This design was run with modified .lib files in place of the original ASAP7 PDK's. Gate delays, capacitances and power were changed (see the excerpt below), so these are not the results of the original ASAP7. The PDK's .lef, .gds and wire RC files are unchanged.

--- src/rtl/serial_word_tx.sv ---
// serial_word_tx: LSB-first parallel-to-serial word transmitter with a frame-start marker
module serial_word_tx #(
  parameter int WIDTH = 8,
  parameter int GAP = 0
) (
  input  logic             t_clk,
  input  logic             rst_n,
  input  logic [WIDTH-1:0] in_data,
  input  logic             in_valid,
  output logic             in_ready,
  output logic             ser_i,
  output logic             ser_r,
  output logic             ser_valid,
  output logic             ser_last,
  output logic             busy
);
  localparam int KW = $clog2(WIDTH);
  localparam int GW = GAP > 0 ? $clog2(GAP + 1) : 1;
  localparam logic [KW-1:0] K_LAST = KW'(WIDTH - 1);
  localparam logic [KW-1:0] K_PEN = KW'(WIDTH - 2);
  localparam logic [GW-1:0] G_LAST = GW'(GAP > 0 ? GAP - 1 : 0);
  typedef enum logic [1:0] {IDLE, SHIFT, GAPWAIT} state_t;
  state_t state, state_n;
  logic [WIDTH-1:0] sh, sh_n;
  logic [KW-1:0] k, k_n;
  logic [GW-1:0] g, g_n;
  logic i_n, r_n, v_n, l_n, accept, last_bit, gap_end;
  assign last_bit = state == SHIFT && k == K_LAST;
  assign gap_end = state == GAPWAIT && g == G_LAST;
  assign in_ready = state == IDLE || (GAP == 0 ? last_bit : gap_end);
  assign accept = in_valid && in_ready;
  assign busy = state != IDLE;
  // next state and the next values of the registered serial outputs
  always_comb begin
    state_n = state;
    sh_n = sh;
    k_n = k;
    g_n = g;
    i_n = 1'b0;
    r_n = 1'b0;
    v_n = 1'b0;
    l_n = 1'b0;
    if (accept) begin
      state_n = SHIFT;
      sh_n = in_data >> 1;
      k_n = '0;
      g_n = '0;
      i_n = in_data[0];
      r_n = 1'b1;
      v_n = 1'b1;
    end else if (state == SHIFT && !last_bit) begin
      sh_n = sh >> 1;
      k_n = k + 1'b1;
      i_n = sh[0];
      v_n = 1'b1;
      l_n = k == K_PEN;
    end else if (last_bit) begin
      state_n = GAP > 0 ? GAPWAIT : IDLE;
      k_n = '0;
      g_n = '0;
    end else if (state == GAPWAIT) begin
      state_n = gap_end ? IDLE : GAPWAIT;
      g_n = gap_end ? '0 : g + 1'b1;
    end
  end
  // state and output registers; reset drops any in-flight word
  always_ff @(posedge t_clk) begin
    if (!rst_n) begin
      state <= IDLE;
      sh <= '0;
      k <= '0;
      g <= '0;
      ser_i <= 1'b0;
      ser_r <= 1'b0;
      ser_valid <= 1'b0;
      ser_last <= 1'b0;
    end else begin
      state <= state_n;
      sh <= sh_n;
      k <= k_n;
      g <= g_n;
      ser_i <= i_n;
      ser_r <= r_n;
      ser_valid <= v_n;
      ser_last <= l_n;
    end
  end
endmodule

--- config.mk ---
export PLATFORM = asap7
export DESIGN_NAME = serial_word_tx
export DESIGN_NICKNAME = d
export VERILOG_FILES = /design/src/rtl/serial_word_tx.sv
export SDC_FILE = /design/constraint.sdc
export NUM_CORES = 1
export LEC_CHECK = 0
export BC_NLDM_LIB_FILES = /design/modified/asap7sc7p5t_AO_RVT_FF_nldm_211120.lib /design/modified/asap7sc7p5t_INVBUF_RVT_FF_nldm_220122.lib /design/modified/asap7sc7p5t_OA_RVT_FF_nldm_211120.lib /design/modified/asap7sc7p5t_SIMPLE_RVT_FF_nldm_211120.lib /design/modified/asap7sc7p5t_SEQ_RVT_FF_nldm_220123.lib
export BUFFER_PORTS_ARGS = -buffer_cell BUFx2_ASAP7_75t_R
export CAP_MARGIN = 40
export CORE_MARGIN = 1.5
export CORE_UTILIZATION = 50
export CORNER = BC
export CTS_CLUSTER_SIZE = 30
export DETAILED_ROUTE_END_ITERATION = 8
export PLACE_DENSITY = 0.7
export SKIP_CTS_REPAIR_TIMING = 1
export SLEW_MARGIN = 30
export SYNTH_ARGS = -nofsm -noshare
export SYNTH_HDL_FRONTEND = slang
export SYNTH_SLANG_ARGS = --single-unit
--- constraint.sdc ---
# times in ps, capacitances in fF
create_clock -name t_clk -period 340 [get_ports t_clk]
set_input_delay 68 -clock t_clk [delete_from_list [all_inputs] [get_ports t_clk]]
set_output_delay 68 -clock t_clk [all_outputs]
set_load 0.5 [all_outputs]
--- asap7_excerpts/config.mk ---
# Excerpt of asap7/config.mk
# A value set with ?= is a default, which the design's own settings replace.
export DONT_USE_CELLS          = *x1p*_ASAP7* *xp*_ASAP7*
export DONT_USE_CELLS          += SDF* ICG*
export IO_PLACER_H             ?= M4
export IO_PLACER_V             ?= M5
export MIN_ROUTING_LAYER       ?= M2
export MIN_CLK_ROUTING_LAYER   ?= M4
export MAX_ROUTING_LAYER       ?= M7
--- asap7_excerpts/tech.lef ---
# Excerpt of asap7/lef/asap7_tech_1x_201209.lef
LAYER M2
  TYPE ROUTING ;
  DIRECTION HORIZONTAL ;
  WIDTH 0.018 ;
  PITCH 0.045 0.036 ;
END M2
LAYER M3
  TYPE ROUTING ;
  DIRECTION VERTICAL ;
  PITCH 0.036 ;
  WIDTH 0.018 ;
END M3
LAYER M4
  TYPE ROUTING ;
  DIRECTION HORIZONTAL ;
  PITCH 0.048 ;
  WIDTH 0.024 ;
END M4
LAYER M5
  TYPE ROUTING ;
  DIRECTION VERTICAL ;
  PITCH 0.048 ;
  WIDTH 0.024 ;
END M5
LAYER M6
  TYPE ROUTING ;
  DIRECTION HORIZONTAL ;
  PITCH 0.064 ;
  WIDTH 0.032 ;
END M6
LAYER M7
  TYPE ROUTING ;
  DIRECTION VERTICAL ;
  PITCH 0.064 ;
  WIDTH 0.032 ;
  TYPE ROUTING ;
  DIRECTION VERTICAL ;
END M7
# Excerpt of asap7/lef/asap7sc7p5t_28_R_1x_220121a.lef
SITE asap7sc7p5t
  CLASS CORE ;
  SIZE 0.054 BY 0.270 ;
END asap7sc7p5t
--- asap7_excerpts/setRC.tcl ---
# Excerpt of asap7/setRC.tcl
# Resistance in kohm and capacitance in fF, per um of wire. Final timing uses extracted values instead.
set_layer_rc -layer M2 -resistance 4.62311E-02 -capacitance 1.84542E-01
set_layer_rc -layer M3 -resistance 3.63251E-02 -capacitance 1.53955E-01
set_layer_rc -layer M4 -resistance 2.03083E-02 -capacitance 1.89434E-01
set_layer_rc -layer M5 -resistance 1.93005E-02 -capacitance 1.71593E-01
set_layer_rc -layer M6 -resistance 1.18619E-02 -capacitance 1.76146E-01
set_layer_rc -layer M7 -resistance 1.25311E-02 -capacitance 1.47030E-01
set_wire_rc -signal -resistance 3.23151E-02 -capacitance 1.73323E-01
set_wire_rc -clock -resistance 5.13971E-02 -capacitance 1.44549E-01
--- asap7_excerpts/modified/cells.lib ---
/* modified .lib: these are not the original PDK's values */
/* An excerpt, not the whole library; the values are the modified ones that the flow read. Cells:
   for some kinds of gate, the type with the most instances after synthesis (run 1). It also covers
   part of the worst setup path after layout (run 1). Some of that path's arcs have their delay
   table, with only the index points near the path's slews and loads. Further tables are examples,
   with their first few index points only. Units and nominal conditions, the same in each file, are
   given once. Other cells, attributes and tables are omitted. */
/* /design/modified/asap7sc7p5t_AO_RVT_FF_nldm_211120.lib (modified) */
library (asap7sc7p5t_AO_RVT_FF_nldm_211120) {
  delay_model : table_lookup;
  capacitive_load_unit (1,ff);
  leakage_power_unit : "1pW";
  time_unit : "1ps";
  voltage_unit : "1V";
  nom_voltage : 0.77;
  lu_table_template (delay_template_7x7_x1) {
    variable_1 : input_net_transition;
    variable_2 : total_output_net_capacitance;
  }
  power_lut_template (power_template_7x7_x1) {
    variable_1 : input_transition_time;
    variable_2 : total_output_net_capacitance;
  }
  cell (AOI211x1_ASAP7_75t_R) {
    area : 0.17496;
    leakage_power () {
      value : 37.0556;
    }
    pin (Y) {
      direction : output;
      function : "(!A1 * !B * !C) + (!A2 * !B * !C)";
      max_capacitance : 46.08;
      timing () {
        related_pin : "A1";
        timing_sense : negative_unate;
        timing_type : combinational;
        cell_rise (delay_template_7x7_x1) {
          index_1 ("5, 10, 20");
          index_2 ("0.72, 1.44, 2.88");
          values ( \
            "19.5421, 25.1357, 36.2136", \
            "21.6751, 27.2944, 38.3901", \
            "24.8228, 30.853, 42.1225" \
          );
        }
      }
      internal_power () {
        related_pin : "C";
        when : "(!A1 * !A2 * !B)";
        rise_power (power_template_7x7_x1) {
          index_1 ("5, 10");
          index_2 ("0.72, 1.44");
          values ( \
            "0.253474, 0.257894", \
            "0.24782, 0.250822" \
          );
        }
      }
    }
    pin (A1) {
      direction : input;
      capacitance : 0.732616;
    }
    pin (A2) {
      direction : input;
      capacitance : 0.7976;
    }
    pin (B) {
      direction : input;
      capacitance : 0.780058;
    }
    pin (C) {
      direction : input;
      capacitance : 0.847744;
    }
  }
}
/* /design/modified/asap7sc7p5t_INVBUF_RVT_FF_nldm_220122.lib (modified) */
library (asap7sc7p5t_INVBUF_RVT_FF_nldm_211120) {
  lu_table_template (delay_template_7x7_x1) {
    variable_1 : input_net_transition;
    variable_2 : total_output_net_capacitance;
  }
  cell (BUFx2_ASAP7_75t_R) {
    area : 0.0729;
    pin (Y) {
      direction : output;
      function : "A";
      max_capacitance : 92.16;
      timing () {
        related_pin : "A";
        timing_sense : positive_unate;
        timing_type : combinational;
        cell_rise (delay_template_7x7_x1) {
          index_1 ("20, 40, 80");
          index_2 ("1.44, 2.88, 5.76");
          values ( \
            "32.3336, 36.6664, 44.4025", \
            "39.3455, 43.8178, 51.5794", \
            "48.3914, 53.1118, 61.0549" \
          );
        }
      }
    }
    pin (A) {
      direction : input;
      capacitance : 0.41547;
    }
  }
  cell (BUFx6f_ASAP7_75t_R) {
    area : 0.1458;
    leakage_power () {
      value : 159.167;
    }
    pin (Y) {
      direction : output;
      function : "A";
      max_capacitance : 184.32;
    }
    pin (A) {
      direction : input;
      capacitance : 0.959875;
    }
  }
  cell (INVx1_ASAP7_75t_R) {
    area : 0.04374;
    leakage_power () {
      value : 25.4406;
    }
    pin (Y) {
      direction : output;
      function : "!A";
      max_capacitance : 46.08;
      timing () {
        related_pin : "A";
        timing_sense : negative_unate;
        timing_type : combinational;
        cell_fall (delay_template_7x7_x1) {
          index_1 ("40, 80");
          index_2 ("2.88, 5.76");
          values ( \
            "29.7239, 43.3273", \
            "38.1934, 56.6468" \
          );
        }
      }
    }
    pin (A) {
      direction : input;
      capacitance : 0.635856;
    }
  }
}
/* /design/modified/asap7sc7p5t_OA_RVT_FF_nldm_211120.lib (modified) */
library (asap7sc7p5t_OA_RVT_FF_nldm_211120) {
  lu_table_template (delay_template_7x7_x1) {
    variable_1 : input_net_transition;
    variable_2 : total_output_net_capacitance;
  }
  cell (OA21x2_ASAP7_75t_R) {
    area : 0.10206;
    leakage_power () {
      value : 118.393;
    }
    pin (Y) {
      direction : output;
      function : "(A1 * B) + (A2 * B)";
      max_capacitance : 92.16;
      timing () {
        related_pin : "A1";
        timing_sense : positive_unate;
        timing_type : combinational;
        cell_rise (delay_template_7x7_x1) {
          index_1 ("5, 10, 20");
          index_2 ("1.44, 2.88, 5.76");
          values ( \
            "25.0904, 29.1499, 36.1037", \
            "27.4348, 31.4954, 38.4437", \
            "31.9297, 35.9485, 42.8826" \
          );
        }
      }
    }
    pin (A1) {
      direction : input;
      capacitance : 0.445217;
    }
    pin (A2) {
      direction : input;
      capacitance : 0.466913;
    }
    pin (B) {
      direction : input;
      capacitance : 0.458151;
    }
  }
}
/* /design/modified/asap7sc7p5t_SIMPLE_RVT_FF_nldm_211120.lib (modified) */
library (asap7sc7p5t_SIMPLE_RVT_FF_nldm_250407) {
  lu_table_template (delay_template_7x7) {
    variable_1 : input_net_transition;
    variable_2 : total_output_net_capacitance;
  }
  power_lut_template (power_template_7x7) {
    variable_1 : input_transition_time;
    variable_2 : total_output_net_capacitance;
  }
  cell (AND4x1_ASAP7_75t_R) {
    area : 0.10206;
    cell_leakage_power : 53.5471;
    leakage_power () {
      value : 53.5471;
    }
    pin (Y) {
      direction : output;
      function : "(A * B * C * D)";
      max_capacitance : 46.08;
      timing () {
        related_pin : "A";
        timing_sense : positive_unate;
        timing_type : combinational;
        cell_rise (delay_template_7x7) {
          index_1 ("5, 10, 20");
          index_2 ("0.72, 1.44");
          values ( \
            "34.8328, 40.1129", \
            "36.9512, 42.2289", \
            "41.6931, 46.9468" \
          );
        }
      }
      internal_power () {
        related_pin : "D";
        rise_power (power_template_7x7) {
          index_1 ("5, 10");
          index_2 ("0.72, 1.44");
          values ( \
            "0.369138, 0.37613", \
            "0.35965, 0.366509" \
          );
        }
      }
    }
    pin (A) {
      direction : input;
      capacitance : 0.532648;
    }
    pin (B) {
      direction : input;
      capacitance : 0.497226;
    }
    pin (C) {
      direction : input;
      capacitance : 0.49581;
    }
    pin (D) {
      direction : input;
      capacitance : 0.510345;
    }
  }
  cell (NAND2x1_ASAP7_75t_R) {
    area : 0.08748;
    cell_leakage_power : 72.2926;
    leakage_power () {
      value : 72.2926;
    }
    pin (Y) {
      direction : output;
      function : "(!A) + (!B)";
      max_capacitance : 46.08;
      timing () {
        related_pin : "B";
        timing_sense : negative_unate;
        timing_type : combinational;
        cell_rise (delay_template_7x7) {
          index_1 ("5, 10, 20");
          index_2 ("0.72, 1.44");
          values ( \
            "11.2756, 15.0449", \
            "14.125, 17.9487", \
            "18.1836, 23.2404" \
          );
        }
      }
    }
    pin (A) {
      direction : input;
      capacitance : 0.820025;
    }
    pin (B) {
      direction : input;
      capacitance : 0.821218;
    }
  }
  cell (NOR3x1_ASAP7_75t_R) {
    area : 0.16038;
    cell_leakage_power : 24.7282;
    leakage_power () {
      value : 24.7282;
    }
    pin (Y) {
      direction : output;
      function : "(!A * !B * !C)";
      max_capacitance : 46.08;
      timing () {
        related_pin : "A";
        timing_sense : negative_unate;
        timing_type : combinational;
        cell_rise (delay_template_7x7) {
          index_1 ("5, 10, 20");
          index_2 ("0.72, 1.44");
          values ( \
            "8.05539, 10.5338", \
            "9.69143, 12.2031", \
            "11.7584, 15.0647" \
          );
        }
      }
    }
    pin (A) {
      direction : input;
      capacitance : 1.42088;
    }
    pin (B) {
      direction : input;
      capacitance : 1.38253;
    }
    pin (C) {
      direction : input;
      capacitance : 1.34363;
    }
  }
  cell (OR3x1_ASAP7_75t_R) {
    area : 0.08748;
    cell_leakage_power : 35.6753;
    leakage_power () {
      value : 35.6753;
    }
    pin (Y) {
      direction : output;
      function : "(A) + (B) + (C)";
      max_capacitance : 46.08;
      timing () {
        related_pin : "B";
        timing_sense : positive_unate;
        timing_type : combinational;
        cell_fall (delay_template_7x7) {
          index_1 ("40, 80");
          index_2 ("1.44, 2.88, 5.76");
          values ( \
            "39.7919, 45.9104, 56.3776", \
            "47.5602, 53.809, 64.4118" \
          );
        }
      }
    }
    pin (A) {
      direction : input;
      capacitance : 0.431439;
    }
    pin (B) {
      direction : input;
      capacitance : 0.404703;
    }
    pin (C) {
      direction : input;
      capacitance : 0.426537;
    }
  }
}
/* /design/modified/asap7sc7p5t_SEQ_RVT_FF_nldm_220123.lib (modified) */
library (asap7sc7p5t_SEQ_RVT_FF_nldm_220123) {
  lu_table_template (delay_template_7x7) {
    variable_1 : input_net_transition;
    variable_2 : total_output_net_capacitance;
  }
  power_lut_template (passive_power_template_7x1) {
    variable_1 : input_transition_time;
  }
  cell (DFFHQNx1_ASAP7_75t_R) {
    area : 0.2916;
    leakage_power () {
      value : 137.135;
    }
    pin (QN) {
      direction : output;
      function : "IQN";
      max_capacitance : 46.08;
    }
    pin (CLK) {
      direction : input;
      capacitance : 0.448929;
      internal_power () {
        when : "(!D * !QN)";
        fall_power (passive_power_template_7x1) {
          index_1 ("5, 10, 20");
          values ( \
            "0.562052, 0.557515, 0.553478" \
          );
        }
      }
    }
    pin (D) {
      direction : input;
      capacitance : 0.534361;
    }
    ff (IQN,IQNN) {
      clocked_on : "CLK";
      next_state : "!D";
    }
  }
  cell (DFFHQNx2_ASAP7_75t_R) {
    area : 0.30618;
    pin (QN) {
      direction : output;
      function : "IQN";
      max_capacitance : 92.16;
      timing () {
        related_pin : "CLK";
        timing_sense : non_unate;
        timing_type : rising_edge;
        cell_rise (delay_template_7x7) {
          index_1 ("20, 40");
          index_2 ("2.88, 5.76, 11.52");
          values ( \
            "52.1165, 58.8701, 69.7642", \
            "56.2553, 63.0082, 73.9025" \
          );
        }
      }
    }
    pin (CLK) {
      direction : input;
      capacitance : 0.448885;
    }
    pin (D) {
      direction : input;
      capacitance : 0.534536;
    }
    ff (IQN,IQNN) {
      clocked_on : "CLK";
      next_state : "!D";
    }
  }
}
Results with the modified .lib:
* Cells and area after synthesis (run 1), for the excerpt's cell types
** Cells by type
- DFFHQNx1 :: number 17, total area 4.957 µm²
- AND4x1 :: number 10, total area 1.021 µm²
- INVx1 :: number 9, total area 0.394 µm²
- OA21x2 :: number 7, total area 0.714 µm²
- AOI211x1 :: number 6, total area 1.050 µm²
- BUFx6f :: number 4, total area 0.583 µm²
- NAND2x1 :: number 4, total area 0.350 µm²
- OR3x1 :: number 4, total area 0.350 µm²
- BUFx2 :: number 4, total area 0.292 µm²
- NOR3x1 :: number 1, total area 0.160 µm²
- other types (13) :: number 26, total area 2.697 µm²
- all cells :: number 92, total area 12.568 µm²

* Slew, load and delay along the final worst setup path (run 1)
With extracted wires. A load is pins plus wire; the timer also models wire resistance, so a delay can differ from the table's value at that load.
** Start of the path
- Kind :: reg2out
- Launch clock arrival :: 60.9 ps
** Arc by arc
- DFFHQNx2 :: pins CLK to QN, edge in and out rise to rise, wire delay to the input 0.0 ps, input slew 36.9 ps, load capacitance 7.97 fF, cell delay 66.2 ps
- INVx1 :: pins A to Y, edge in and out rise to fall, wire delay to the input 0.5 ps, input slew 40.3 ps, load capacitance 3.32 fF, cell delay 31.8 ps
- OR3x1 :: pins B to Y, edge in and out fall to fall, wire delay to the input 0.2 ps, input slew 40.9 ps, load capacitance 1.69 fF, cell delay 41.0 ps
- NAND2x1 :: pins B to Y, edge in and out fall to rise, wire delay to the input 0.1 ps, input slew 19.9 ps, load capacitance 0.57 fF, cell delay 17.1 ps
- BUFx2 :: pins A to Y, edge in and out rise to rise, wire delay to the input 0.1 ps, input slew 27.8 ps, load capacitance 0.68 fF, cell delay 32.7 ps
** At the end point
- Arrival time :: 250.8 ps
- Data required time :: 272.0 ps
- Path slack :: 21.2 ps

Results with the modified .lib:
==> results of run 1 <==
## area by class of cell
| class | instances | area (µm²) | area share (%) |
|---|---|---|---|
| flip-flops and latches | 17 | 5.00 | 34.6 |
| clock buffers | 4 | 0.321 | 2.22 |
| repair buffers | 19 | 1.43 | 9.88 |
| inverters | 10 | 0.452 | 3.12 |
| well taps | 36 | 1.05 | 7.26 |
| multi-input cells | 56 | 6.21 | 42.9 |
## logic make-up (layout without fill, tap and decap cells)
kind of cell	count (synthesis)	count (layout)	synth area share (%)
buf+inv	19	33	11.3
simple gates	34	34	27.4
compound gates	22	22	21.9
flops	17	17	39.4
## registers in the layout (all words and copies together), names as in the netlist
name	count
state	2
sh	7
ser_last	1
ser_r	1
ser_valid	1
g	1
k	3
ser_i	1
## synthesized netlist by cell type
library cell	count	area share, %
AOI211x1_ASAP7_75t_R	6	8.4
BUFx6f_ASAP7_75t_R	4	4.6
NOR2x1_ASAP7_75t_R	1	0.70
AND2x2_ASAP7_75t_R	7	4.9
AO21x1_ASAP7_75t_R	2	1.4
DFFHQNx1_ASAP7_75t_R	17	39
NAND2x1_ASAP7_75t_R	4	2.8
OA21x2_ASAP7_75t_R	7	5.7
INVx2_ASAP7_75t_R	1	0.46
AND2x4_ASAP7_75t_R	3	3.5
NOR3x1_ASAP7_75t_R	1	1.3
AO32x1_ASAP7_75t_R	1	0.93
BUFx3_ASAP7_75t_R	1	0.70
OR3x1_ASAP7_75t_R	4	2.8
OAI21x1_ASAP7_75t_R	2	1.9
AND4x1_ASAP7_75t_R	10	8.1
INVx1_ASAP7_75t_R	9	3.1
AOI21x1_ASAP7_75t_R	3	2.8
OA211x2_ASAP7_75t_R	1	0.93
OR4x1_ASAP7_75t_R	1	0.81
AND3x1_ASAP7_75t_R	2	1.4
NAND2x2_ASAP7_75t_R	1	1.2
BUFx2_ASAP7_75t_R	4	2.3
## stage by stage
step	util (%)	setup TNS [ps]	total power, mW	area [µm²]	cells
after global routing	59.9	0	0.131	14.5	142
after detailed placement	58.0	0	0.0922	14.0	137
after global placement	58.0	0	0.0921	14.0	137
final	59.9	0	0.127	14.5	142
after floorplan	-	0	0.0875	12.6	92
after CTS	59.3	-0.928	0.127	14.3	141
## power by group
part           internal, mW  switching (mW)
logic                0.0136          0.0111
clock network        0.0154          0.0214
registers            0.0621         0.00318
## worst max-delay path, cell delays in order (launching register included)
cell                  delay (ps)
DFFHQNx2_ASAP7_75t_R          66
INVx1_ASAP7_75t_R             32
OR3x1_ASAP7_75t_R             41
NAND2x1_ASAP7_75t_R           17
BUFx2_ASAP7_75t_R             33
## worst max path at each step
stage | from | to | slack (ps) | cells after the start
3_3_place_gp | in_valid | sh[0] | 73 | 6
6_report | state[1] | in_ready | 21 | 4
3_5_place_dp | in_valid | sh[0] | 70 | 6
4_1_cts | k[0] | in_ready | -0.9 | 4
2_1_floorplan | k[1] | sh[6] | 65 | 7
5_1_grt | state[1] | in_ready | 12 | 4
## layer usage
layer  wire length [µm]  up-vias  share of wire, %  global-route usage [%]
M7                    0        -                 0                       0
M6                    0        0                 0                       0
M5                    8        0               4.0                    1.95
M4                   14       10               7.1                    1.61
M3                   87       38                44                    6.32
M2                   88      436                44                    9.14
M1                    -      344                 -                       -
==> flow_results.xml, run 1 <==
<?xml version="1.0" encoding="UTF-8"?>
<metrics>
  <group name="status">
    <metric name="outcome" unit="">finished, final reports clean</metric>
  </group>
  <group name="critical_path">
    <metric name="worst-r2r-cell-count" unit="">6</metric>
    <metric name="reg2reg_setup_slack" unit="ps">56</metric>
    <metric name="worst_setup_path_class" unit="">flop to primary output</metric>
    <metric name="r2r_end" unit="">sh[3]</metric>
    <metric name="r2r-start" unit="">k[1]</metric>
    <metric name="worst_ep_required" unit="ps">272</metric>
    <metric name="crit_path_max_fanout" unit="">11</metric>
    <metric name="critical_path_arrival" unit="ps">251</metric>
    <metric name="cp-end-kind" unit="">primary output</metric>
    <metric name="worst_setup_path_start_kind" unit="">flop</metric>
  </group>
  <group name="floorplan">
    <metric name="row_count" unit="">18</metric>
    <metric name="coreArea" unit="µm²">24.1</metric>
    <metric name="initial_utilization" unit="%">52.1</metric>
    <metric name="fp.dieW" unit="µm">8.01</metric>
    <metric name="chip_height" unit="µm">8.01</metric>
    <metric name="die-area" unit="µm²">64.2</metric>
    <metric name="top_level_ports" unit="">17</metric>
  </group>
  <group name="final_layout">
    <metric name="layout_common_cells" unit="">19 x BUFx2_ASAP7_75t_R, 14 x DFFHQNx1_ASAP7_75t_R, 10 x AND4x1_ASAP7_75t_R, 9 x INVx1_ASAP7_75t_R</metric>
    <metric name="nNetsFinal" unit="">118</metric>
    <metric name="layout_commonest_cell" unit="">BUFx2_ASAP7_75t_R</metric>
    <metric name="fillCellCount" unit="">134</metric>
    <metric name="antenna-diode-count" unit="">0</metric>
    <metric name="final_layout_size_suffix_gt1_share" unit="%">44.3</metric>
    <metric name="area_growth_from_synthesis_to_final_layout" unit="%">15.1</metric>
  </group>
  <group name="clock_tree">
    <metric name="numCtsBuffers" unit="">3</metric>
    <metric name="cts_tree" unit="">built</metric>
    <metric name="clockBufferDepth" unit="">2</metric>
    <metric name="clkTransAtPathRegs" unit="ps">37</metric>
    <metric name="clock-root-buffer" unit="">BUFx2_ASAP7_75t_R</metric>
    <metric name="clock_latency" unit="ps">61</metric>
    <metric name="cts_sinks" unit="">17</metric>
    <metric name="depth_of_the_cts_h_tree" unit="">1</metric>
  </group>
  <group name="logic_synthesis">
    <metric name="netlist_instances" unit="">92</metric>
    <metric name="synth_cell_type_count" unit="">23</metric>
    <metric name="synth_warnings" unit="">1</metric>
    <metric name="synth_seq_cells" unit="">17</metric>
    <metric name="post_syn_nets" unit="">103</metric>
    <metric name="avgSynthCellArea" unit="µm²">0.137</metric>
    <metric name="synthesis.area" unit="µm²">12.6</metric>
    <metric name="seq_area_frac_synth" unit="%">39.4</metric>
  </group>
  <group name="route">
    <metric name="drt_pass1_iterations" unit="">2</metric>
    <metric name="route.detailed.drc" unit="">0</metric>
    <metric name="vias" unit="">828</metric>
    <metric name="route.final.wire_length" unit="µm">198</metric>
    <metric name="drtIter0Drc" unit="">23</metric>
    <metric name="final_antenna_net_count" unit="">0</metric>
    <metric name="avgRoutedWirePerCell" unit="µm">1.39</metric>
    <metric name="viasPerCell" unit="">5.83</metric>
  </group>
  <group name="placement">
    <metric name="dp_hpwl" unit="µm">151</metric>
    <metric name="placement.setup.worst_slack" unit="ps">69.6</metric>
    <metric name="gp_routability_congestion" unit="">0.493</metric>
    <metric name="io_buffers" unit="">16</metric>
  </group>
  <group name="timing">
    <metric name="fmax" unit="GHz">3.14</metric>
    <metric name="unrepaired_setup_endpoints_after_global_routing" unit="">false</metric>
    <metric name="skew" unit="ps">3.59</metric>
    <metric name="final-setup-viol-count" unit="">0</metric>
    <metric name="hold_slack" unit="ps">49.5</metric>
    <metric name="fin_ws" unit="ps">21.2</metric>
    <metric name="hold_viol" unit="">0</metric>
    <metric name="finalCriticalPeriod" unit="ps">319</metric>
    <metric name="post-route-period-util" unit="%">93.8</metric>
    <metric name="max_slew_margin" unit="%">78.3</metric>
    <metric name="worst_pin_slew" unit="ps">69.3</metric>
    <metric name="slew_viol_final" unit="">0</metric>
  </group>
  <group name="global_routing">
    <metric name="track_usage" unit="%">3.85</metric>
    <metric name="gr-total-overflow" unit="">0</metric>
    <metric name="grt_pass1_wl" unit="µm">327</metric>
    <metric name="grt_max_degree" unit="">17</metric>
    <metric name="grt_pass1_vias" unit="">762</metric>
  </group>
  <group name="run">
    <metric name="max-cap-violations" unit="">0</metric>
  </group>
  <group name="min_path">
    <metric name="min_to" unit="">g</metric>
    <metric name="hold_path_startpoint" unit="">in_valid</metric>
    <metric name="min_path_cells" unit="">3</metric>
    <metric name="min-delay-path-class" unit="">input pin to flop</metric>
  </group>
  <group name="power_and_ir_drop">
    <metric name="power_leakage" unit="nW">6.97</metric>
    <metric name="max-vdd-ir-drop" unit="mV">2.74</metric>
    <metric name="power_density" unit="nW/µm²">8770</metric>
  </group>
</metrics>
No activity file was read; power rests on OpenSTA's default activity.
==> inputs of run 2 (changes only) <==
--- a/config.mk
+++ b/config.mk
@@ -14,7 +14,9 @@
 export CTS_CLUSTER_SIZE = 30
 export DETAILED_ROUTE_END_ITERATION = 8
 export PLACE_DENSITY = 0.7
+export REMOVE_ABC_BUFFERS = 1
 export SKIP_CTS_REPAIR_TIMING = 1
+export SKIP_LAST_GASP = 1
 export SLEW_MARGIN = 30
 export SYNTH_ARGS = -nofsm -noshare
 export SYNTH_HDL_FRONTEND = slang
Results with the modified .lib:
==> flow_results.xml, run 2 (synthesis results as in run 1) <==
<?xml version="1.0" encoding="UTF-8"?>
<metrics>
  <group name="final_layout">
    <metric name="layout_common_cells" unit="">19 x BUFx2_ASAP7_75t_R, 14 x DFFHQNx1_ASAP7_75t_R, 10 x AND4x1_ASAP7_75t_R, 9 x INVx1_ASAP7_75t_R</metric>
    <metric name="layout_commonest_cell" unit="">BUFx2_ASAP7_75t_R</metric>
    <metric name="antenna-diode-count" unit="">0</metric>
    <metric name="area_growth_from_synthesis_to_final_layout" unit="%">14.8</metric>
    <metric name="fillCellCount" unit="">140</metric>
    <metric name="top_register" unit="">sh</metric>
    <metric name="final_util" unit="%">59.8</metric>
    <metric name="final_layout_size_suffix_gt1_share" unit="%">43.8</metric>
    <metric name="nNetsFinal" unit="">117</metric>
    <metric name="finish.instance_area" unit="µm²">14.4</metric>
    <metric name="biggestRegsByFlops" unit="">sh x7, k x3, state x2</metric>
    <metric name="largest_register_ff_count" unit="">7</metric>
  </group>
  <group name="power_and_ir_drop">
    <metric name="power_density" unit="nW/µm²">8700</metric>
    <metric name="power_leakage" unit="nW">6.97</metric>
    <metric name="max-vdd-ir-drop" unit="mV">3.17</metric>
  </group>
  <group name="min_path">
    <metric name="min-delay-path-class" unit="">input pin to flop</metric>
    <metric name="hold_path_startpoint" unit="">in_valid</metric>
  </group>
  <group name="timing">
    <metric name="final-setup-viol-count" unit="">0</metric>
    <metric name="finalCriticalPeriod" unit="ps">317</metric>
    <metric name="worst_pin_slew" unit="ps">69.5</metric>
    <metric name="hold_viol" unit="">0</metric>
    <metric name="fmax" unit="GHz">3.16</metric>
    <metric name="hold_slack" unit="ps">49.3</metric>
    <metric name="unrepaired_setup_endpoints_after_global_routing" unit="">false</metric>
    <metric name="max_slew_margin" unit="%">78.3</metric>
    <metric name="fin_tns_setup" unit="ps">0</metric>
    <metric name="skew" unit="ps">3.34</metric>
    <metric name="slew_viol_final" unit="">0</metric>
    <metric name="fin_ws" unit="ps">23.5</metric>
    <metric name="post-route-period-util" unit="%">93.1</metric>
  </group>
  <group name="critical_path">
    <metric name="crit_path_max_fanout" unit="">11</metric>
    <metric name="worstPathCellList" unit="">INVx1 &gt; OR3x1 &gt; NAND2x1 &gt; BUFx2</metric>
    <metric name="endpoint" unit="">in_ready</metric>
    <metric name="cp-end-kind" unit="">primary output</metric>
    <metric name="critical_path_arrival" unit="ps">249</metric>
    <metric name="startpoint" unit="">state[1]</metric>
    <metric name="slowest_delay" unit="ps">66</metric>
    <metric name="reg2reg_setup_slack" unit="ps">51</metric>
    <metric name="cpLargestDelayFamily" unit="">flip-flops</metric>
    <metric name="slowest_stage" unit="">DFFHQNx2_ASAP7_75t_R</metric>
    <metric name="count_of_buffer_and_inverter_cells_on_the_critical_path" unit="">2</metric>
    <metric name="r2r_end" unit="">ser_i</metric>
    <metric name="path_depth" unit="">4</metric>
    <metric name="worst_setup_path_start_kind" unit="">flop</metric>
    <metric name="worst_setup_path_class" unit="">flop to primary output</metric>
    <metric name="worst-r2r-cell-count" unit="">6</metric>
    <metric name="worst_ep_required" unit="ps">272</metric>
    <metric name="r2r-start" unit="">k[0]</metric>
  </group>
  <group name="floorplan">
    <metric name="coreArea" unit="µm²">24.1</metric>
    <metric name="row_count" unit="">18</metric>
    <metric name="die-area" unit="µm²">64.2</metric>
    <metric name="initial_utilization" unit="%">52.1</metric>
    <metric name="chip_height" unit="µm">8.01</metric>
    <metric name="fp.dieW" unit="µm">8.01</metric>
    <metric name="top_level_ports" unit="">17</metric>
  </group>
  <group name="global_routing">
    <metric name="grt_pass1_vias" unit="">768</metric>
    <metric name="grt_max_degree" unit="">17</metric>
    <metric name="track_usage" unit="%">3.94</metric>
    <metric name="grt_pass1_wl" unit="µm">335</metric>
    <metric name="gr-total-overflow" unit="">0</metric>
  </group>
  <group name="status">
    <metric name="outcome" unit="">finished, final reports clean</metric>
  </group>
  <group name="route">
    <metric name="m4_length" unit="µm">9</metric>
    <metric name="m2_length" unit="µm">78</metric>
    <metric name="route.m3.wl" unit="µm">92</metric>
    <metric name="final_antenna_net_count" unit="">0</metric>
    <metric name="route.detailed.drc" unit="">0</metric>
    <metric name="vias" unit="">801</metric>
    <metric name="avgRoutedWirePerCell" unit="µm">1.37</metric>
    <metric name="route.final.wire_length" unit="µm">193</metric>
    <metric name="viasPerCell" unit="">5.68</metric>
    <metric name="drtIter0Drc" unit="">9</metric>
    <metric name="drt_pass1_iterations" unit="">2</metric>
  </group>
  <group name="clock_tree">
    <metric name="cts_sinks" unit="">17</metric>
    <metric name="cts_tree" unit="">built</metric>
    <metric name="clkTransAtPathRegs" unit="ps">36</metric>
    <metric name="depth_of_the_cts_h_tree" unit="">1</metric>
    <metric name="clockBufferDepth" unit="">2</metric>
    <metric name="clock_latency" unit="ps">60</metric>
    <metric name="numCtsBuffers" unit="">3</metric>
    <metric name="clock-root-buffer" unit="">BUFx2_ASAP7_75t_R</metric>
  </group>
  <group name="placement">
    <metric name="placement.setup.worst_slack" unit="ps">62.2</metric>
    <metric name="dp_hpwl" unit="µm">149</metric>
    <metric name="gp_routability_congestion" unit="">0.475</metric>
    <metric name="io_buffers" unit="">16</metric>
    <metric name="dpl_cell_area" unit="µm²">14.0</metric>
  </group>
  <group name="run">
    <metric name="max-cap-violations" unit="">0</metric>
  </group>
</metrics>
==> run 2: area by class of cell <==
type                    count  area, µm²  area share, %
clock buffers               4      0.321           2.22
inverters                  10      0.452           3.13
multi-input cells          56       6.21           43.0
flip-flops and latches     17       5.00           34.6
well taps                  36       1.05           7.27
repair buffers             18       1.40           9.70
==> run 2: routing by layer <==
| layer | up-vias | share of wire (%) | GRT usage (%) |
|---|---|---|---|
| M7 | - | 0 | 0 |
| M3 | 26 | 48 | 7.31 |
| M1 | 342 | - | - |
| M5 | 0 | 6.2 | 2.46 |
| M2 | 420 | 40 | 8.42 |
| M6 | 0 | 0 | 0 |
| M4 | 13 | 4.7 | 1.12 |
==> run 2: worst min path at each step <==
stage	to	slack, ps	cells past startpoint
floorplan	g	55	2
global placement	g	57	2
detailed placement	g	57	2
CTS	g	48	3
global route	g	47	3
finish	g	49	3
==> run 2: worst register-to-register path, delay by kind of cell, from the launching register on <==
kind | cells | stage delay, ps
flip-flops | 1 | 61
buffers and inverters | 2 | 77
AO/OA/AOI/OAI | 2 | 72
AND/OR/NAND/NOR | 2 | 72
==> run 2: through the flow <==
stage                     total power, mW  cells
after floorplan                    0.0852     83
after global placement             0.0919    136
after detailed placement           0.0921    136
after CTS                           0.127    140
after global routing                0.131    141
final                               0.126    141
==> run 2: power by group <==
group	total, mW	internal, mW	switching [mW]
Sequential	0.0653	0.0621	0.00318
Combinational	0.0246	0.0136	0.0110
Clock	0.0357	0.0154	0.0203
Total	0.126	0.0911	0.0345
